--- src/rtl/blackjack_pkg.sv ---
// Shared blackjack definitions: player command codes, command-register states, priority helper.
package blackjack_pkg;

    typedef logic [1:0] cmd_t;

    localparam cmd_t CMD_NONE  = 2'd0;
    localparam cmd_t CMD_HIT   = 2'd1;
    localparam cmd_t CMD_STAND = 2'd2;
    localparam cmd_t CMD_DEAL  = 2'd3;

    typedef enum logic {
        ST_IDLE,
        ST_PENDING
    } cmd_state_t;

    // ev is {deal, stand, hit}; DEAL beats STAND beats HIT.
    function automatic cmd_t prio_cmd(input logic [2:0] ev);
        cmd_t c;
        if (ev[2])      c = CMD_DEAL;
        else if (ev[1]) c = CMD_STAND;
        else if (ev[0]) c = CMD_HIT;
        else            c = CMD_NONE;
        return c;
    endfunction

endpackage

--- src/rtl/button_input_controller_if.sv ---
// Command handshake from the button front end to the game FSM, plus debounced button levels.
interface button_input_controller_if;
    import blackjack_pkg::*;

    cmd_t       cmd;
    logic       cmd_valid;
    logic       cmd_ready;
    logic       cmd_dropped;
    logic [2:0] buttons_held;

    modport master (output cmd, output cmd_valid, output cmd_dropped, output buttons_held,
                    input cmd_ready);
    modport slave  (input cmd, input cmd_valid, input cmd_dropped, input buttons_held,
                    output cmd_ready);
endinterface

--- src/rtl/button_debouncer.sv ---
// One push-button: 2-flop sync, counter debounce, registered press pulse.
// Press pulse appears DEBOUNCE_CYCLES+3 edges after the raw key first reads low; releases give no pulse.
module button_debouncer #(
    parameter int DEBOUNCE_CYCLES = 1_000_000
) (
    input  logic clk,
    input  logic reset,
    input  logic key_n,
    output logic level,
    output logic press_pulse
);
    localparam int CW = $clog2(DEBOUNCE_CYCLES + 1);

    logic          sync1;
    logic          synced;
    logic          stable;
    logic          stable_d;
    logic [CW-1:0] cnt;

    always_ff @(posedge clk or posedge reset) begin
        if (reset) begin
            sync1       <= 1'b1;
            synced      <= 1'b1;
            stable      <= 1'b1;
            stable_d    <= 1'b1;
            cnt         <= '0;
            press_pulse <= 1'b0;
        end else begin
            sync1       <= key_n;
            synced      <= sync1;
            stable_d    <= stable;
            press_pulse <= stable_d & ~stable;
            // The edge that completes the run of DEBOUNCE_CYCLES mismatches commits the new level.
            if (synced == stable) begin
                cnt <= '0;
            end else if (cnt == CW'(DEBOUNCE_CYCLES - 1)) begin
                stable <= synced;
                cnt    <= '0;
            end else begin
                cnt <= cnt + CW'(1);
            end
        end
    end

    assign level = ~stable;

endmodule

--- src/rtl/button_input_controller.sv ---
// Three debounced buttons feed a priority encoder and a one-entry command register with valid/ready.
// Command valid one edge after a press pulse; events arriving while a command is pending and not accepted are dropped.
module button_input_controller
    import blackjack_pkg::*;
#(
    parameter int DEBOUNCE_CYCLES = 1_000_000
) (
    input  logic                       clk,
    input  logic                       reset,
    input  logic                       key_hit_n,
    input  logic                       key_stand_n,
    input  logic                       key_deal_n,
    button_input_controller_if.master  bus
);
    logic [2:0] level;
    logic [2:0] ev;

    button_debouncer #(.DEBOUNCE_CYCLES(DEBOUNCE_CYCLES)) u_hit (
        .clk(clk), .reset(reset), .key_n(key_hit_n), .level(level[0]), .press_pulse(ev[0])
    );
    button_debouncer #(.DEBOUNCE_CYCLES(DEBOUNCE_CYCLES)) u_stand (
        .clk(clk), .reset(reset), .key_n(key_stand_n), .level(level[1]), .press_pulse(ev[1])
    );
    button_debouncer #(.DEBOUNCE_CYCLES(DEBOUNCE_CYCLES)) u_deal (
        .clk(clk), .reset(reset), .key_n(key_deal_n), .level(level[2]), .press_pulse(ev[2])
    );

    cmd_state_t state_q, state_d;
    cmd_t       cmd_q, cmd_d;
    logic       dropped_q, dropped_d;
    logic       any_ev;
    logic       multi_ev;

    assign any_ev   = |ev;
    assign multi_ev = (ev & (ev - 3'd1)) != 3'd0;

    always_ff @(posedge clk or posedge reset) begin
        if (reset) begin
            state_q   <= ST_IDLE;
            cmd_q     <= CMD_NONE;
            dropped_q <= 1'b0;
        end else begin
            state_q   <= state_d;
            cmd_q     <= cmd_d;
            dropped_q <= dropped_d;
        end
    end

    always_comb begin
        state_d   = state_q;
        cmd_d     = cmd_q;
        dropped_d = 1'b0;
        if (state_q == ST_IDLE) begin
            if (any_ev) begin
                state_d   = ST_PENDING;
                cmd_d     = prio_cmd(ev);
                dropped_d = multi_ev;
            end
        end else if (bus.cmd_ready) begin
            // Accept edge: a same-cycle event refills the register without a bubble.
            if (any_ev) begin
                cmd_d     = prio_cmd(ev);
                dropped_d = multi_ev;
            end else begin
                state_d = ST_IDLE;
                cmd_d   = CMD_NONE;
            end
        end else begin
            dropped_d = any_ev;
        end
    end

    always_comb begin
        bus.cmd          = cmd_q;
        bus.cmd_valid    = (state_q == ST_PENDING);
        bus.cmd_dropped  = dropped_q;
        bus.buttons_held = level;
    end

endmodule

--- src/flat_wrapper.sv ---
// flat-port wrapper written by rule: the top's interface ports become plain ports
module button_input_controller_flat import blackjack_pkg::*;
#(
    parameter int DEBOUNCE_CYCLES = 1_000_000
)
  (clk, reset, key_hit_n, key_stand_n, key_deal_n, bus_cmd, bus_cmd_valid, bus_cmd_dropped, bus_buttons_held, bus_cmd_ready);
  button_input_controller_if bus_i ();
  input  logic clk;
  input  logic reset;
  input  logic key_hit_n;
  input  logic key_stand_n;
  input  logic key_deal_n;
  output wire logic [$bits(bus_i.cmd)-1:0] bus_cmd;
  output wire logic [$bits(bus_i.cmd_valid)-1:0] bus_cmd_valid;
  output wire logic [$bits(bus_i.cmd_dropped)-1:0] bus_cmd_dropped;
  output wire logic [$bits(bus_i.buttons_held)-1:0] bus_buttons_held;
  input wire logic [$bits(bus_i.cmd_ready)-1:0] bus_cmd_ready;
  assign bus_cmd = bus_i.cmd;
  assign bus_cmd_valid = bus_i.cmd_valid;
  assign bus_cmd_dropped = bus_i.cmd_dropped;
  assign bus_buttons_held = bus_i.buttons_held;
  assign bus_i.cmd_ready = bus_cmd_ready;
  button_input_controller #(.DEBOUNCE_CYCLES(DEBOUNCE_CYCLES)) u_core (.clk(clk), .reset(reset), .key_hit_n(key_hit_n), .key_stand_n(key_stand_n), .key_deal_n(key_deal_n), .bus(bus_i));
endmodule
--- config.mk ---
export PLATFORM = ihp-sg13g2
export DESIGN_NAME = button_input_controller_flat
export DESIGN_NICKNAME = d
export VERILOG_FILES = /design/src/rtl/blackjack_pkg.sv /design/src/rtl/button_input_controller_if.sv /design/src/rtl/button_debouncer.sv /design/src/rtl/button_input_controller.sv /design/src/flat_wrapper.sv
export SDC_FILE = /design/constraint.sdc
export NUM_CORES = 1
export LEC_CHECK = 0
export ABC_AREA = 1
export BUFFER_PORTS_ARGS = -buffer_cell sg13g2_buf_2
export CAP_MARGIN = 20
export CORE_MARGIN = 20
export CORE_UTILIZATION = 45
export DETAILED_ROUTE_END_ITERATION = 8
export SYNTH_ARGS = -nofsm -noshare
export SYNTH_HDL_FRONTEND = slang
export SYNTH_SLANG_ARGS = --single-unit
--- constraint.sdc ---
create_clock -name clk -period 5.2 [get_ports clk]
set_clock_uncertainty 0.15 [all_clocks]
set_input_delay 0.78 -clock clk [delete_from_list [all_inputs] [get_ports clk]]
set_output_delay 0.78 -clock clk [all_outputs]
set_load 0.05 [all_outputs]
-- Yosys cells after proc, flatten, opt, wreduce, memory -nomap -nowiden
Index checks and enable logic that the tools add are counted.
Widths: inputs -> output; s select.
- bitwise logic cells: 10
- add/subtract/negate cells: 4
- mux-type cells: 19
- reductions and logical operators: 7
- eq/ne operators: 7
- operator list (cell ; number):
    $mux 20 ; 6
    $add 20x1->20 const B ; 3
    $eq 20x20->1 const B ; 3
    $mux 2 ; 6
    $reduce_and 2->1 ; 4
    $mux 1 ; 7
    $not 1->1 ; 6
    $and 1x1->1 ; 3
    $and 3x3->3 ; 1
    $eq 1x1->1 ; 3
    $reduce_bool 3->1 ; 1
    $reduce_or 3->1 ; 1
    $sub 3x1->3 const B ; 1
    $ne 2x2->1 const B ; 1
    $reduce_bool 2->1 ; 1
- word-level logic and storage cells: 68
- output and inout bits: 7
- register bits after elaboration: 79
- input port bits: 6

-- Depth between registers and ports, before layout
- word-level depth: 6
- gate-level depth with buffers: 11
- depth with buffers taken out: 11

-- Hierarchy
From an unflattened synthesis, not the netlist that was laid out.
- cells, all modules: 368
- area, all modules: 6305.0 um2
- by module, submodules not included (module ; area an instance (um2) ; cells an instance ; times used ; seq. area each (um2)):
    button_debouncer ; 1979.5 ; 114 ; 3 ; 1224.7
    button_input_controller ; 366.5 ; 26 ; 1 ; 196.0

-- Worst setup path before layout
No wires, ideal clock.
- path kind: reg2reg
- start point: register u_core.u_hit.cnt[0]
- end point: register u_core.u_hit.cnt[19]
- cell stages (with the launch flop): 12
- data arrival time: 1.436 ns
- library setup time: 0.119 ns
- data required time: 4.931 ns
- path slack: 3.495 ns
- period minus slack after synthesis: 1.705 ns
- buffers on the path: 0
- cell sequence: dfrbpq_1 nand2_2 nor3_2 nand4_1 nor3_2 nand3_1 nor3_2 nand3_1 nor3_2 nand2_2 nand2b_2 nor2b_2
- longest elaborated chain between the ends: 3
- elaborated cells on any way between the ends: 4
- those cells by class: 1 x add/sub; 1 x eq/ne; 2 x mux
- RTL lines (item ; RTL line ; source):
    start: declaration ; button_debouncer.sv:18 ; logic [CW-1:0] cnt;
    start signal: assignment ; button_debouncer.sv:40 ; cnt <= cnt + CW'(1);
    $add 20x1->20 / $eq 20x20->1 (equally long branches) ; button_debouncer.sv:40, button_debouncer.sv:36 ;
    $mux 20 * ; button_debouncer.sv:36 ; end else if (cnt == CW'(DEBOUNCE_CYCLES - 1)) begin
    $mux 20 * ; button_debouncer.sv:34 ; if (synced == stable) begin
Mark *: on every way between the ends. The rest lies on a longest branch, timed or not.
A chain may end at the register's enable or synchronous reset.

-- Worst setup path after layout
- start point: register u_core.u_stand.cnt[0]
- end point: register u_core.u_stand.cnt[19]
- longest elaborated chain between the ends: 3
- elaborated cells on any way between the ends: 4
- those cells by class: 1 x add/sub; 1 x eq/ne; 2 x mux
- RTL lines (item ; RTL line):
    start: declaration ; button_debouncer.sv:18
    start signal: assignment ; button_debouncer.sv:40
    $add 20x1->20 / $eq 20x20->1 (equally long branches) ; button_debouncer.sv:40, button_debouncer.sv:36
    $mux 20 * ; button_debouncer.sv:36
    $mux 20 * ; button_debouncer.sv:34
Marked as above.

==> summary.md <==
The path type of the worst setup path is flip-flop to flip-flop. Static timing analysis puts the maximum clock frequency at 502 MHz. The count of endpoints failing setup in the final report came out at 0. The final net count was 412; the later-pin clock latency in the skew report was 340 ps. Dividing the detail-routed via count by the number of cells gives 5.80.

The shortest clock period the worst path allows after layout is 1990 ps, and the number of maximum-capacitance constraint violations is 0. The die covers 0.0250 mm². Of all nets on the critical path, the largest fanout is 4. The repair_antennas step left the layout with diodes totalling 0.

Power comes to 1240 µW. The tools report the via count of the routed design as 2,351. The number of max-fanout violations in the final report was 1. The tools report the cell at the root of the clock tree as sg13g2_buf_4.

The number of antenna violations at the first check in global routing is 0. STA classifies the critical path endpoint as a flip-flop. The CTS clock-pin slew for the worst setup and hold paths was 30 ps. Measured along the y axis, the die boundary spans 158 µm.

VDD sags by at most 0.00153 V. Xor and xnor fraction of the mapped netlist area: 0.00693. Number of max-slew violations in the final report: 0.

The run gives 7.94 mm as the total detailed-routing wirelength. After synthesis, the largest family of logic cells by area is simple AND/OR/NAND/NOR gates. In the routed design, unresolved DRC markers number 0.

The width of the die was 158 µm; the area growth from synthesis to final layout was 9.09%. The cell at the slowest stage of the critical path was sg13g2_dfrbpq_1. The run gives 0 as the count of endpoints failing hold in the final timing report. The buffer levels on the longest clock path is 2, and the post-layout instance count excluding filler cells is 405. Most frequently used flop master after synthesis: sg13g2_dfrbpq_1. Among all cell types in the netlist, the one instantiated most often is sg13g2_dfrbpq_1. A synthesized cell averages 17.2 µm². The portion of the clock cycle consumed by the worst path in the final layout is 0.383.

The standard cell core area was 0.0133 mm². For the count of hold buffers inserted by post-cts repair, the log shows 0. The worst setup path is launched from a flip-flop. The run gives 1 as the number of synthesis warnings.

The global router's overall resource usage was 0.0488. The number of placed instances, taps included came out at 387. The count of buffering cells on the critical path with inverters included came out at 0. In this run the count of I/O pins placed on the die edge is 13. For the number of well taps, the log shows 0. The run finished, with violations left. The fraction of final layout cells with drive strength greater than 1 was 0.138. The tools report the area of the mapped netlist as 0.00629 mm². The netlist uses 23 different library cells.

Sorting the synthesized cells by area gives the leading types as sg13g2_dfrbpq_1, sg13g2_nor2_1, sg13g2_nor3_1, sg13g2_inv_1, sg13g2_nor3_2. Count of mapped cells out of synthesis: 366. The clock drives 79 sinks. Detailed placement ended at an HPWL of 6.05 mm. The number of port buffers was 12; the sequential share of the synthesized area was 0.616.

In this run the register-to-register setup slack is 3210 ps. The power per cell area came out at 180 mW/mm². The first global-routing pass estimated 13.7 mm of wire. Leading area contributor after synthesis: sg13g2_dfrbpq_1. In this design, the critical path's most frequently occurring cell is sg13g2_nor3_2. Clock tree synthesis inserted a total of 17 buffers. The data required time of the worst path is 5270 ps. Setup repair after global routing left no endpoint under its margin.

TritonCTS built the clock tree. The leakage power total is 0.435 µW. The post-synthesis net count came out at 372. The proportion of synthesized area in mux cells is 0.00866, and the maximum number of pins on one net before global-route repair is 17. For the endpoint arrival time on the critical path, the log shows 2060 ps. Traced cell by cell, the critical path runs through nand2_2, nor3_2, nand4_1, nor3_2, nand3_1, nor3_2, nand3_1, nor3_2, nand2_2, nand2b_2, nor2b_2. The tools report the number of global-route vias before repair as 2,481. In this run the post-CTS setup repair buffer count came out at 0. For this run the aggregate overflow at the end of global routing stands at 0. The run gives 0 as the number of gates given a new drive strength after cts. The wire length per cell after detailed routing came out at 19.6 µm. The simple-gate share of the synthesized area is 0.294. The tools report the count of nets left with antenna violations after detail routing as 0.

At the end of routability-driven placement, the weighted congestion stood at 0.481. The run gives 4 as the number of detailed-route iterations in the first pass. The transition at the pin with the smallest max-transition slack works out to 228 ps. The run gives 30 as the number of placement rows. Kind of cell adding the most delay to the critical path: simple AND/OR/NAND/NOR gates. The H-tree was split into 4 levels. The logs give 0.471 for the starting density of the core and 0 ps for the final-layout setup total negative slack.

On the worst path, the slowest cell contributes a delay of 210 ps. The checks that failed: fanout limit. Worst hold path class: flip-flop to flip-flop.

The register bit count reported by yosys is 79. The starting DRC count in detailed routing came out at 71. The area share of the largest cell type after synthesis was 0.616. The commonest cells after synthesis are sg13g2_dfrbpq_1, sg13g2_nor2_1, sg13g2_inv_1. The tools report the headroom to the max-slew limit as 0.909. The fraction of the mapped netlist area in compound gates came out at 0.0159.
worst reg2reg max path, stage by stage, from the launching register on:
cell	delay, ps
sg13g2_dfrbpq_1	210
sg13g2_nand2_2	80
sg13g2_nor3_2	120
sg13g2_nand4_1	210
sg13g2_nor3_2	170
sg13g2_nand3_1	180
sg13g2_nor3_2	150
sg13g2_nand3_1	200
sg13g2_nor3_2	180
sg13g2_nand2_2	90
sg13g2_nand2b_2	40
sg13g2_nor2b_2	90
registers in the layout (all words and copies together), names as in the netlist, 2 cells and up:
register            flops
u_core.u_deal.cnt      20
u_core.u_hit.cnt       20
u_core.u_stand.cnt     20
u_core.bus.cmd          2
per-layer routing:
layer,GRT usage,routed length (µm)
Metal5,0,0
Metal4,0,104
Metal3,0.0790,3480
Metal2,0.121,4350
cells by family (layout without fill, tap and decap cells):
family	after synthesis	count (layout)
AO/OA/AOI/OAI	11	11
XOR/XNOR	3	3
buffers and inverters	66	105
flip-flops	79	79
multiplexers	3	3
AND/OR/NAND/NOR	204	204
final timing paths:
check / start / to / cells after the start
worst max-delay path: u_core.u_stand.cnt[0] / u_core.u_stand.cnt[19] / 11
worst min-delay path: u_core.u_hit.sync1 / u_core.u_hit.synced / 0
worst max register to register: u_core.u_stand.cnt[0] / u_core.u_stand.cnt[19] / 11
worst min register to register: u_core.u_hit.sync1 / u_core.u_hit.synced / 0
max in group asynchronous: reset / u_core.u_hit.cnt[15] / 7
min in group asynchronous: reset / u_core.u_stand.cnt[7] / 2
cell type report:
| class | count | area (µm²) |
|---|---|---|
| Inverter | 60 | 327 |
| Sequential cell | 79 | 3870 |
| Clock inverter | 1 | 5.44 |
| Multi-Input combinational cell | 221 | 2040 |
| Clock buffer | 17 | 392 |
| Timing Repair Buffer | 27 | 218 |
| Fill cell | 745 | 6480 |
metrics by stage:
| step | utilization | hold slack [ps] | instance area (µm²) | worst slack (ps) |
|---|---|---|---|---|
| after floorplan | - | 33.6 | 6290 | 2690 |
| after global placement | 0.484 | 35.5 | 6460 | 2930 |
| after detailed placement | 0.484 | 36.2 | 6460 | 2880 |
| after CTS | 0.514 | 45.4 | 6860 | 3150 |
| after global routing | 0.514 | 50.7 | 6860 | 2990 |
| final | 0.514 | 44.3 | 6860 | 3210 |
report_power, final:
group / total (µW) / switching, µW / internal, µW
Clock: 379 / 146 / 232
Sequential: 832 / 2.88 / 829
Combinational: 25.1 / 18.4 / 6.64
cells in the final DEF (no fill, tap or decap):
cell and count:
sg13g2_nand2b_1 1, sg13g2_buf_4 1, sg13g2_nand3_1 10, sg13g2_nand2b_2 3, sg13g2_mux2_1 3, sg13g2_o21ai_1 7, sg13g2_nor2b_2 3, sg13g2_nand2_1 26
sg13g2_buf_2 12, sg13g2_nor2_2 3, sg13g2_inv_1 61, sg13g2_nor4_1 5, sg13g2_buf_1 15, sg13g2_nor3_2 12, sg13g2_xor2_1 3, sg13g2_or4_1 1
sg13g2_and4_1 2, sg13g2_nand2_2 6, sg13g2_nor3_1 49, sg13g2_nand4_1 6, sg13g2_buf_8 16, sg13g2_and2_1 3, sg13g2_dfrbpq_1 79, sg13g2_nor2_1 68
sg13g2_nor2b_1 6, sg13g2_a21oi_1 4
(Power assumes the default switching activity.)
